==> config.mk <==
export PLATFORM = asap7
export DESIGN_NAME = audio_sample_reader
export DESIGN_NICKNAME = d
export VERILOG_FILES = /design/src/rtl/audio_sample_reader_pkg.sv /design/src/rtl/audio_sample_reader_divider.sv /design/src/rtl/audio_sample_reader.sv
export SDC_FILE = /design/constraint.sdc
export NUM_CORES = 1
export LEC_CHECK = 0
export BUFFER_PORTS_ARGS = -buffer_cell BUFx2_ASAP7_75t_R
export CAP_MARGIN = 25
export CORE_ASPECT_RATIO = 0.5
export CORE_UTILIZATION = 53
export CORNER = BC
export DETAILED_ROUTE_END_ITERATION = 6
export GPL_ROUTABILITY_DRIVEN = 0
export PLACE_DENSITY = 0.76
export SLEW_MARGIN = 20
export SYNTH_ARGS = -nofsm -noshare
export SYNTH_HDL_FRONTEND = slang
export SYNTH_SLANG_ARGS = --single-unit
==> constraint.sdc <==
# times in ps, capacitances in fF
create_clock -name clk -period 440 [get_ports clk]
set_clock_uncertainty 10 [all_clocks]
set_input_delay 66 -clock clk [delete_from_list [all_inputs] [get_ports clk]]
set_output_delay 66 -clock clk [all_outputs]
set_load 0.5 [all_outputs]
==> src/rtl/audio_sample_reader_pkg.sv <==
// Shared definitions for the audio sample playback engine.
// Holds the ROM address/sample widths, the default sample-period divider
// (50 MHz / 48 kHz) and the playback FSM state encoding.
package audio_sample_reader_pkg;

  localparam int ADDR_WIDTH         = 18;
  localparam int DATA_WIDTH         = 16;
  localparam int SAMPLE_DIV_DEFAULT = 1042;

  typedef enum logic [1:0] {
    ST_IDLE  = 2'd0,
    ST_ADDR  = 2'd1,
    ST_LATCH = 2'd2,
    ST_OUT   = 2'd3
  } state_t;

endpackage

==> src/rtl/audio_sample_reader_divider.sv <==
// sample_rate_divider: free-running sample-period counter.
// Ports:
//   clk, reset : system clock, synchronous active-high reset
//   clear      : restart the period (count returns to 0)
//   en         : count while playback is active; held at 0 otherwise
//   tick       : high for the last cycle of each SAMPLE_DIV-cycle period
module sample_rate_divider
  import audio_sample_reader_pkg::*;
#(
  parameter int SAMPLE_DIV = SAMPLE_DIV_DEFAULT
) (
  input  logic clk,
  input  logic reset,
  input  logic clear,
  input  logic en,
  output logic tick
);

  localparam int CW = (SAMPLE_DIV > 1) ? $clog2(SAMPLE_DIV) : 1;
  localparam logic [CW-1:0] LAST = CW'(SAMPLE_DIV - 1);

  logic [CW-1:0] count;

  always_ff @(posedge clk) begin
    if (reset || clear || !en) begin
      count <= '0;
    end else if (count == LAST) begin
      count <= '0;
    end else begin
      count <= count + 1'b1;
    end
  end

  assign tick = en && (count == LAST);

endmodule

==> src/rtl/audio_sample_reader.sv <==
// audio_sample_reader: walks the sample ROM from a latched start address to a
// latched end address (inclusive, wrapping through 2^ADDR_WIDTH-1), one
// address per sample period, and offers each sample over valid/ready.
// Ports:
//   clk, reset        : system clock, synchronous active-high reset
//   start, stop       : one-cycle control pulses (stop wins)
//   loop              : latched at start; wrap back to start_addr after end_addr
//   start_addr/end_addr : playback range, latched at start
//   rom_addr/rom_data : ROM read port (one-cycle registered read latency)
//   sample_out/sample_valid/sample_ready : downstream handshake
//   busy              : playback in progress
//   done              : pulse when a non-loop playback finishes
//   underrun          : pulse when a period ends before the sample was taken
module audio_sample_reader
  import audio_sample_reader_pkg::*;
#(
  parameter int SAMPLE_DIV = SAMPLE_DIV_DEFAULT
) (
  input  logic                  clk,
  input  logic                  reset,
  input  logic                  start,
  input  logic                  stop,
  input  logic                  loop,
  input  logic [ADDR_WIDTH-1:0] start_addr,
  input  logic [ADDR_WIDTH-1:0] end_addr,
  output logic [ADDR_WIDTH-1:0] rom_addr,
  input  logic [DATA_WIDTH-1:0] rom_data,
  output logic [DATA_WIDTH-1:0] sample_out,
  output logic                  sample_valid,
  input  logic                  sample_ready,
  output logic                  busy,
  output logic                  done,
  output logic                  underrun
);

  state_t                state;
  logic [ADDR_WIDTH-1:0] start_q;
  logic [ADDR_WIDTH-1:0] end_q;
  logic                  loop_q;
  logic                  accepted;
  logic                  tick;
  logic                  handshake;

  assign busy      = (state != ST_IDLE);
  assign handshake = sample_valid && sample_ready;

  // Any start restarts the period so the first sample period is full length.
  sample_rate_divider #(.SAMPLE_DIV(SAMPLE_DIV)) u_divider (
    .clk  (clk),
    .reset(reset),
    .clear(start),
    .en   (busy),
    .tick (tick)
  );

  // rom_addr doubles as the current playback address: it only changes on
  // entry to ST_ADDR and otherwise holds the last fetched address.
  always_ff @(posedge clk) begin
    if (reset) begin
      state        <= ST_IDLE;
      rom_addr     <= '0;
      sample_out   <= '0;
      sample_valid <= 1'b0;
      done         <= 1'b0;
      underrun     <= 1'b0;
      accepted     <= 1'b0;
      start_q      <= '0;
      end_q        <= '0;
      loop_q       <= 1'b0;
    end else begin
      done     <= 1'b0;
      underrun <= 1'b0;

      if (stop) begin
        state        <= ST_IDLE;
        sample_valid <= 1'b0;
        accepted     <= 1'b0;
      end else if (start) begin
        start_q      <= start_addr;
        end_q        <= end_addr;
        loop_q       <= loop;
        rom_addr     <= start_addr;
        sample_valid <= 1'b0;
        accepted     <= 1'b0;
        state        <= ST_ADDR;
      end else begin
        case (state)
          ST_IDLE: ;
          // ROM registers rom_addr on this edge; data is usable in ST_LATCH.
          ST_ADDR: state <= ST_LATCH;
          ST_LATCH: begin
            sample_out   <= rom_data;
            sample_valid <= 1'b1;
            state        <= ST_OUT;
          end
          ST_OUT: begin
            if (handshake) begin
              sample_valid <= 1'b0;
              accepted     <= 1'b1;
            end
            // NOTE: non-blocking assignments let the later clear of accepted
            // below override the set above when a handshake and a tick share
            // a cycle; the handshake still counts for this tick.
            if (tick) begin
              if (accepted || handshake) begin
                accepted <= 1'b0;
                if (rom_addr == end_q) begin
                  if (loop_q) begin
                    rom_addr <= start_q;
                    state    <= ST_ADDR;
                  end else begin
                    done  <= 1'b1;
                    state <= ST_IDLE;
                  end
                end else begin
                  rom_addr <= rom_addr + 1'b1;
                  state    <= ST_ADDR;
                end
              end else begin
                underrun <= 1'b1;
              end
            end
          end
          default: state <= ST_IDLE;
        endcase
      end
    end
  end

endmodule
# Word-level counts from Yosys, hierarchy flattened
# Cells that the tools add are included.
# word_totals
out_inout_bits	38
in_bits	58
rom_bits	0
register_bits	88
mem_bits_rw	0
elab_cells	74
latch_bits	0
mem_count	0
# op_classes
n_shift	0
n_mul	0
div	0
n_reduce_logical	24
n_eq_ne	11
bitwise	6
n_mux	19
n_lt_le_gt_ge	0
addsub	2
# ops
op	n
$mux 18	6
$add 18x1->18 const B	1
$eq 18x18->1	1
$add 11x1->11 const B	1
$eq 11x11->1 const B	1
$reduce_bool 2->1	5
$ne 3x3->1 const B	3
$reduce_and 3->1	3
$mux 1	8
$reduce_or 7->1	1
$mux 2	3
$ne 2x2->1 const B	3
$not 1->1	6
$pmux 2 s3	1
$reduce_and 5->1	1
$reduce_or 5->1	1
$eq 2x2->1 const B	2
$reduce_and 2->1	2
$reduce_bool 4->1	1
$reduce_or 2->1	2
$logic_or 1x1->1	3
$reduce_bool 3->1	1
$reduce_or 3->1	1
$eq 2x1->1 const B	1
other kinds (3)	4

# Depth between registers and ports, before layout
# Gate-level depths: netlist of run 1.
# depth
word_depth	6
depth_mapped	8
ltp_nobuf	6

# By module
# Synthesis of run 1 repeated with hierarchy kept, for this count alone.
# hier_totals
hier_cells	497
area_unflattened_um2	65.435
# modules_own_cells
module	cells_each	n_inst	seq_area_each_um2	area_each_um2
audio_sample_reader	448	1	22.453	58.028
sample_rate_divider	49	1	3.208	7.407

# Worst setup path before layout of run 1
# OpenSTA, ideal clock, no wires.
# synth_path
path_kind	input to register
startpoint	input port start
endpoint	register rom_addr[15]
setup_ps	10.1
path_buffers	2
t_arrival_ps	244.1
setup_slack_ps	175.8
stages	7
t_required_ps	419.9
path_cell_list	BUFx2 INVx1 AND4x1 AOI221x1 BUFx2 OA211x2 AO33x2
# synth_between
elab_chain_len	2
word_cells_on_any_way	6
cone_classes	eq/ne (1); mux (1); reduce/logical (4)
# synth_rtl
item	line_no	rtl
start, declared	audio_sample_reader.sv:21	input logic start,
$ne 3x3->1 (no source line) or $reduce_bool 2->1 (tied branches)	n/a	
$reduce_and 5->1 (no source line)	n/a	
end signal, assigned	audio_sample_reader.sv:82	rom_addr <= start_addr;
end signal, assigned	audio_sample_reader.sv:109	rom_addr <= start_q;
end signal, assigned	audio_sample_reader.sv:116	rom_addr <= rom_addr + 1'b1;
end, declared	audio_sample_reader.sv:26	output logic [ADDR_WIDTH-1:0] rom_addr,
# Several ways; a longest one is shown, not always the timed one.
# A chain may end at the register's enable or synchronous reset.

# Worst setup path in the final report of run 1
# layout_path
startpoint	register rom_addr[15]
endpoint	register rom_addr[13]
# layout_between
elab_chain_len	6
word_cells_on_any_way	8
cone_classes	eq/ne (2); mux (5); reduce/logical (1)
# layout_rtl
item	line_no	rtl
$eq 18x18->1 (*)	audio_sample_reader.sv:107	if (rom_addr == end_q) begin
$mux 18	audio_sample_reader.sv:107	
$mux 18	audio_sample_reader.sv:105	if (accepted || handshake) begin
$mux 18	audio_sample_reader.sv:104	if (tick) begin
$mux 18	audio_sample_reader.sv:87	case (state)
$mux 18	audio_sample_reader.sv:78	end else if (start) begin
# Every way passes the cells marked *; elsewhere a longest branch is shown, timed or not. The select of a mux whose other input is x is not followed.

==> metrics.md, run 1 <==
| Metric | Value |
|---|---|
| Status | completed |
| CP max stage delay | 57 ps |
| Grt total ovfl | 0 |
| Vias in the first global route | 4,486 |
| FP Rows | 28 |
| Synthesis-to-finish area growth | 12.8% |
| Power per cell area | 8390 nW/um2 |
| Synth cell types | 30 |
| Fin crit share | 66.4% |
| Most common cell on crit path | AND4x1 |
| Synth Warn # | 1 |
| Hold depth | 2 |
| WL per Instance | 2.11 um |
| Dpl ws | 126 ps |
| Sw frac | 29.0% |
| CTS tree | done |
| Minimum clock period | 292 ps |
| Largest net degree at the start of global routing | 47 |
| Vias per inst | 7.71 |
| Total CTS buffers | 9 |
| Synth top area share | 39.8% |
| Crit Path Max Fanout | 15 |
| H-tree depth | 3 |
| Critical Path Start Type | flop |
| Overall Global Routing Usage | 9.47% |
| Sequential cell area | 25.7 um2 |
| Xor and xnor fraction of the mapped netlist area | 6.77% |
| Internal Power | 433 uW |
| Post-CTS Hold Fix Bufs | 0 |
| Die area | 172 um2 |
| Final setup viols | 0 |
| Required @ worst endpoint | 478 ps |
| Worst Hold Path EP | sample_out[12] |
| RSZ-0062 raised after global routing | false |
| Clock share of power | 29.4% |
| Leak pwr | 45.0 nW |
| Core area | 118 um2 |
| Worst-margin pin slew | 173 ps |
| Final Slew Violations | 0 |
| Clock tree buffer depth | 2 |
| Detailed-router iteration count before antenna repair | 4 |
| Initial Util | 54.8% |
| CP Capture Type | flop |
| Sw power | 176 uW |
| Starting DRC count in detailed routing | 157 |
| Clock Sinks | 88 |
| Register bit count reported by yosys | 88 |
| Port-buffer cells | 95 |
| Post-route ant nets | 0 |
| Simple-gate area share of the yosys netlist | 20.8% |
| Setup_tns | 0 ps |
| Gate power share | 16.9% |
| Synth Cell Area | 64.4 um2 |
| Relative slew slack | 45.9% |
| Fin nets | 625 |
| Post-synthesis compound-gate area fraction | 24.1% |
| Filler cells | 653 |
| Final WS setup | 148 ps |
| Reg2Reg Depth | 6 |
| M3 Wirelength | 542 um |
| M2 Wirelength | 534 um |
| Top achievable clock speed | 3.43 GHz |
| Via count | 4,842 |
| Post-synth top area cell | DFFHQNx1 |
| Global-route wire length before repair | 2110 um |
| Sequential-to-total area share from yosys stat | 39.8% |
| Fraction of layout cells with a size suffix above 1 | 42.0% |
| Clock Latency Late Sink | 50 ps |
| Flop pwr share | 53.7% |
| Ant diodes | 0 |
| Die width | 17.6 um |
| Synth top area cells | DFFHQNx1, OA211x2, NAND2x1 |
| Min-Delay Path Class | in2reg |
| M4 wire length | 192 um |
| Root buf cell | BUFx4 |
| Ports | 96 |
| Die Height | 9.80 um |
| Adder-Cell Fraction of Synth Area | 0% |
| Buf/Inv on CP | 0 |
| Postcts setup bufs | 0 |
| Primary FF master, synth | DFFHQNx1 |
| Critical path's slowest cell | OA211x2 |
| Max-Cap Viols | 0 |
| CTS clk-pin slew, worst paths | 24 ps |
| Mapped Avg Cell Area | 0.131 um2 |
| Min-delay src | rom_data[12] |
| Worst r2r src | rom_addr[15] |
| IR Drop Worst-Case VDD | 0.00248 V |
| CTS resizes | 0 |
| R2r endpoint | rom_addr[13] |
| Ys async rst share | 0% |
| Largest family of logic cells by synthesized area | compound AO/OA/AOI/OAI gates |
| Final Hold Viols | 0 |
| Multi-input logic area | 33.3 um2 |
| Post-DP HPWL | 954 um |
| CP Cell Sequence | XNOR2x2, AND4x1, AND4x1, AOI221x1, OA211x2, AO33x2 |
| Residual DRC count | 0 |
| Cell count after synthesis | 491 |
| Critical path arrival | 330 ps |
| Syn_nets | 549 |
| Cell family with most CP delay | compound AO/OA/AOI/OAI gates |
| Worst R2R Setup Slack | 148 ps |
| Setup CP Type | reg2reg |
| Final WL | 1320 um |
[worst max path at each step]
stage	from	to	slack (ps)	cells past startpoint
2_1_floorplan	start	rom_addr[15]	176	7
5_1_grt	rom_addr[0]	rom_addr[12]	142	6
3_5_place_dp	start	rom_addr[14]	126	7
4_1_cts	rom_addr[15]	rom_addr[6]	152	6
6_report	rom_addr[15]	rom_addr[13]	148	6
3_3_place_gp	start	rom_addr[13]	126	7
[per-layer routing]
| metal | global-route usage [%] | part of all wire [%] |
|---|---|---|
| M4 | 4.95 | 15 |
| M3 | 15.5 | 41 |
| M2 | 23.5 | 40 |
| M5 | 3.05 | 3.9 |
| M6 | 0 | 0 |
| M7 | 0 | 0 |
[cells by family (layout without fill, tap and decap cells)]
logic type,count (synthesis),in the layout
flip-flops,88,88
AO/OA/AOI/OAI,131,131
XOR/XNOR,27,27
AND/OR/NAND/NOR,147,147
buffers and inverters,98,179
[area by class of cell]
class / count / area share (%)
sequential: 88 / 35.3
clock inverter: 7 / 1.20
tap: 56 / 2.25
inverter: 62 / 3.73
timing repair buffer: 101 / 10.3
clock buffer: 9 / 1.26
multi-input combinational: 305 / 45.9
[per-stage QoR]
step	instance area (um2)	power [mW]	util (%)	std cells	hold WS, ps
floorplan	64.4	0.419	-	491	35.3
global placement	70.8	0.441	60.3	612	36.9
detailed placement	70.8	0.441	60.3	612	37.3
CTS	72.6	0.611	61.8	628	22.5
global route	72.6	0.625	61.8	628	20.3
finish	72.6	0.609	61.8	628	23.1
[cells in the mapped netlist, types with 2 or more instances]
library cell / count
DFFHQNx1: 88
OA211x2: 63
INVx1: 62
NAND2x1: 55
BUFx2: 34
OR3x1: 25
XNOR2x2: 24
AND3x1: 19
AO21x1: 17
OR2x2: 12
AO221x1: 11
OAI21x1: 11
AO33x2: 10
AND4x1: 9
NOR2x1: 7
OR4x1: 7
AND2x2: 6
OA21x2: 6
AO32x1: 5
AOI21x1: 4
OR5x1: 4
AOI221x1: 2
BUFx6f: 2
XNOR2x1: 2
[sequential cells by signal (all words and copies together) (netlist names)]
register and flops:
sample_valid 1, underrun 1, done 1, start_q 18
u_divider.count 11, loop_q 1, accepted 1, state 2
rom_addr 18, end_q 18, sample_out 16
[power by group through the flow]
stage / Sequential, mW / Combinational (mW) / Clock (mW)
after detailed placement: 0.339 / 0.102 / 0
after floorplan: 0.336 / 0.0824 / 0
after global placement: 0.339 / 0.102 / 0
final: 0.327 / 0.103 / 0.179
after global routing: 0.328 / 0.107 / 0.190
after CTS: 0.327 / 0.103 / 0.181
[layout by cell type (no fill, tap or decap), drive strengths merged, types with 11 or more instances in the layout]
cell / netlist / routed
OA211: 63 / 63
OR2: 12 / 12
AND3: 19 / 19
OR3: 25 / 25
XNOR2: 26 / 26
NAND2: 55 / 55
AO21: 17 / 17
BUF: 36 / 110
DFFHQN: 88 / 88
INV: 62 / 68
AO221: 11 / 11
OAI21: 11 / 11
Note: power is estimated with default switching activity, not from simulation.
==> run 2: changes to the inputs <==
- clock period: 440 -> 297 ps (I/O delays scaled with it)
==> run 2 against run 1 <==
Utilization is 2.1 points higher. Non-clock buffer count is 27 higher. Die area stayed put. Register-to-register slack worse by 120 ps. Final area is 3.5% higher. Clock power is 54% higher. Routed wire length is 3.3% higher. First-iteration DRC count is 19% lower. Via count is 2.2% higher. Fmax is 9.7% higher. Worst setup slack worse by 120 ps. Combinational power is 57% higher.
==> metrics.md, run 2 (synthesis gave the netlist of run 1 again) <==
| Metric | Value |
|---|---|
| Minimum clock period | 266 ps (-25.7 ps) |
| Top achievable clock speed | 3.76 GHz (+9.7%) |
| Postcts setup bufs | 0 (unchanged) |
| Post-DP HPWL | 980 um (+2.7%) |
| CP max stage delay | 55 ps (-2 ps) |
| Critical path's slowest cell | DFFHQNx1 |
| Clock tree buffer depth | 2 (unchanged) |
| Post-placement cell area | 71.5 um2 (+0.99%) |
| Final WL | 1370 um (+3.3%) |
| Setup CP Type | reg2reg |
| Leak pwr | 47.0 nW (+4.3%) |
| CP Cell Sequence | XNOR2x2, AND4x1, AND3x1, AOI221x1, BUFx3, OA211x2, AO33x2 |
| Ports | 96 (unchanged) |
| Vias per inst | 7.55 (-2.0%) |
| Residual DRC count | 0 (unchanged) |
| Worst r2r src | rom_addr[1] |
| Via count | 4,947 (+2.2%) |
| Final Slew Violations | 0 (unchanged) |
| Largest net degree at the start of global routing | 78 (+66%) |
| Detailed-router iteration count before antenna repair | 4 (unchanged) |
| Post-Layout Inst Area | 75.1 um2 (+3.5%) |
| Critical Path Start Type | flop |
| Starting DRC count in detailed routing | 127 (-19%) |
| Fraction of layout cells with a size suffix above 1 | 44.6% (+2.6 points) |
| Final setup viols | 0 (unchanged) |
| Overall Global Routing Usage | 9.46% (-0.015 points) |
| Min-Delay Path Class | in2reg |
| Max-Cap Viols | 0 (unchanged) |
| Setup_tns | 0 ps (unchanged) |
| Port-buffer cells | 95 (unchanged) |
| Clock Latency Late Sink | 50 ps (about the same) |
| Cell family with most CP delay | compound AO/OA/AOI/OAI gates |
| Fin nets | 652 (+4.3%) |
| FP Rows | 28 (unchanged) |
| IR Drop Worst-Case VDD | 0.00586 V (+140%) |
| Status | completed |
| M4 wire length | 185 um (-3.6%) |
| M2 Wirelength | 548 um (+2.6%) |
| Pwr Total | 920 uW (+51%) |
| Post-route ant nets | 0 (unchanged) |
| Total CTS buffers | 9 (unchanged) |
| Grt total ovfl | 0 (unchanged) |
| Core area | 118 um2 (unchanged) |
| Clock Sinks | 88 (unchanged) |
| H-tree depth | 3 (unchanged) |
| Filler cells | 602 (-7.8%) |
| Required @ worst endpoint | 334 ps (-144 ps) |
| Worst-margin pin slew | 112 ps (-61.7 ps) |
| CTS clk-pin slew, worst paths | 22 ps (-2 ps) |
| CP Capture Type | flop |
| Power per cell area | 12,200 nW/um2 (+46%) |
| Final std cells w/o fill | 655 (+4.3%) |
| Ant diodes | 0 (unchanged) |
| Global-route wire length before repair | 2090 um (-1.4%) |
| Die Height | 9.80 um (unchanged) |
| Die width | 17.6 um (unchanged) |
| Root buf cell | BUFx4 |
| Min-delay src | reset |
| Initial Util | 54.8% (unchanged) |
| Critical path arrival | 304 ps (-26 ps) |
| Die area | 172 um2 (unchanged) |
| Placed cells | 618 (+0.98%) |
| RSZ-0062 raised after global routing | false |
| Buf/Inv on CP | 1 (+1) |
| Start point of the critical path | rom_addr[1] |
| Most frequent cells in the layout | BUFx2, DFFHQNx1, OA211x2 |
| Final Hold Viols | 0 (unchanged) |
| M3 Wirelength | 582 um (+7.4%) |
| WL per Instance | 2.08 um (-1.0%) |
| CTS tree | done |
| Synthesis-to-finish area growth | 16.7% |
| Top flop regs | end_q x18, rom_addr x18, start_q x18 |
| Crit Path Max Fanout | 15 (unchanged) |
| Fin crit share | 89.6% (+23 points) |
| Vias in the first global route | 4,372 (-2.5%) |
| Relative slew slack | 65.1% (+19 points) |
| Most common cell after layout, fill and taps aside | BUFx2 |
run 2: cell types whose count changed in the layout (fill, tap and decap cells not counted), sizes merged:
cell,previous run,this run
BUF,110,138
INV,68,66
CKINVDC,1,2
run 2: per-layer routing:
layer / up-vias / part of all wire (%) / global-route usage (%)
M1: 1937 / - / -
M2: 2605 / 40 / 22.5
M3: 347 / 43 / 15.9
M4: 58 / 14 / 5.50
M5: 0 / 3.5 / 2.90
M6: 0 / 0 / 0
M7: - / 0 / 0
run 2: worst reg2reg max path, delay by kind of cell (launching register included):
kind | cells | stage delay [ps]
compound gates | 3 | 88
simple gates | 2 | 60
flops | 1 | 55
xor+xnor | 1 | 26
buf+inv | 1 | 26
run 2: cell type report:
class | count | area (um2) | area share [%]
Timing Repair Buffer | 128 | 9.74 | 13.0
Multi-Input combinational cell | 305 | 33.3 | 44.4
Sequential cell | 88 | 25.7 | 34.1
Tap cell | 56 | 1.63 | 2.17
Clock buffer | 10 | 1.04 | 1.38
Clock inverter | 6 | 1.04 | 1.38
Inverter | 62 | 2.71 | 3.61
run 2: final timing paths:
check | end | slack (ps) | depth (start not counted)
min | rom_addr[1] | 3 | 2
min reg2reg | u_divider.count[5] | 38 | 1
max reg2reg | rom_addr[12] | 31 | 7
max | rom_addr[12] | 31 | 7
run 2: report_power, final:
group / switching (mW) / internal (mW) / leakage [nW]
Clock: 0.177 / 0.0981 / 1.26
Sequential: 0.0176 / 0.466 / 14.4
Combinational: 0.0720 / 0.0896 / 31.3
run 2: timing repair:
| item | CTS | global route |
|---|---|---|
| hold buffers | 0 | 21 |
| gates resized for setup | 0 | 0 |
| endpoints found under the hold margin | 0 | 21 |
run 2: metrics by stage:
stage	utilization [%]	setup slack, ps	hold WS [ps]
2_1_floorplan	-	36.6	35.3
3_3_place_gp	60.9	32.9	36.8
3_5_place_dp	60.9	30.5	37.3
4_1_cts	62.6	35.1	0.798
5_1_grt	63.9	27.4	0.0731
6_report	63.9	30.8	2.83
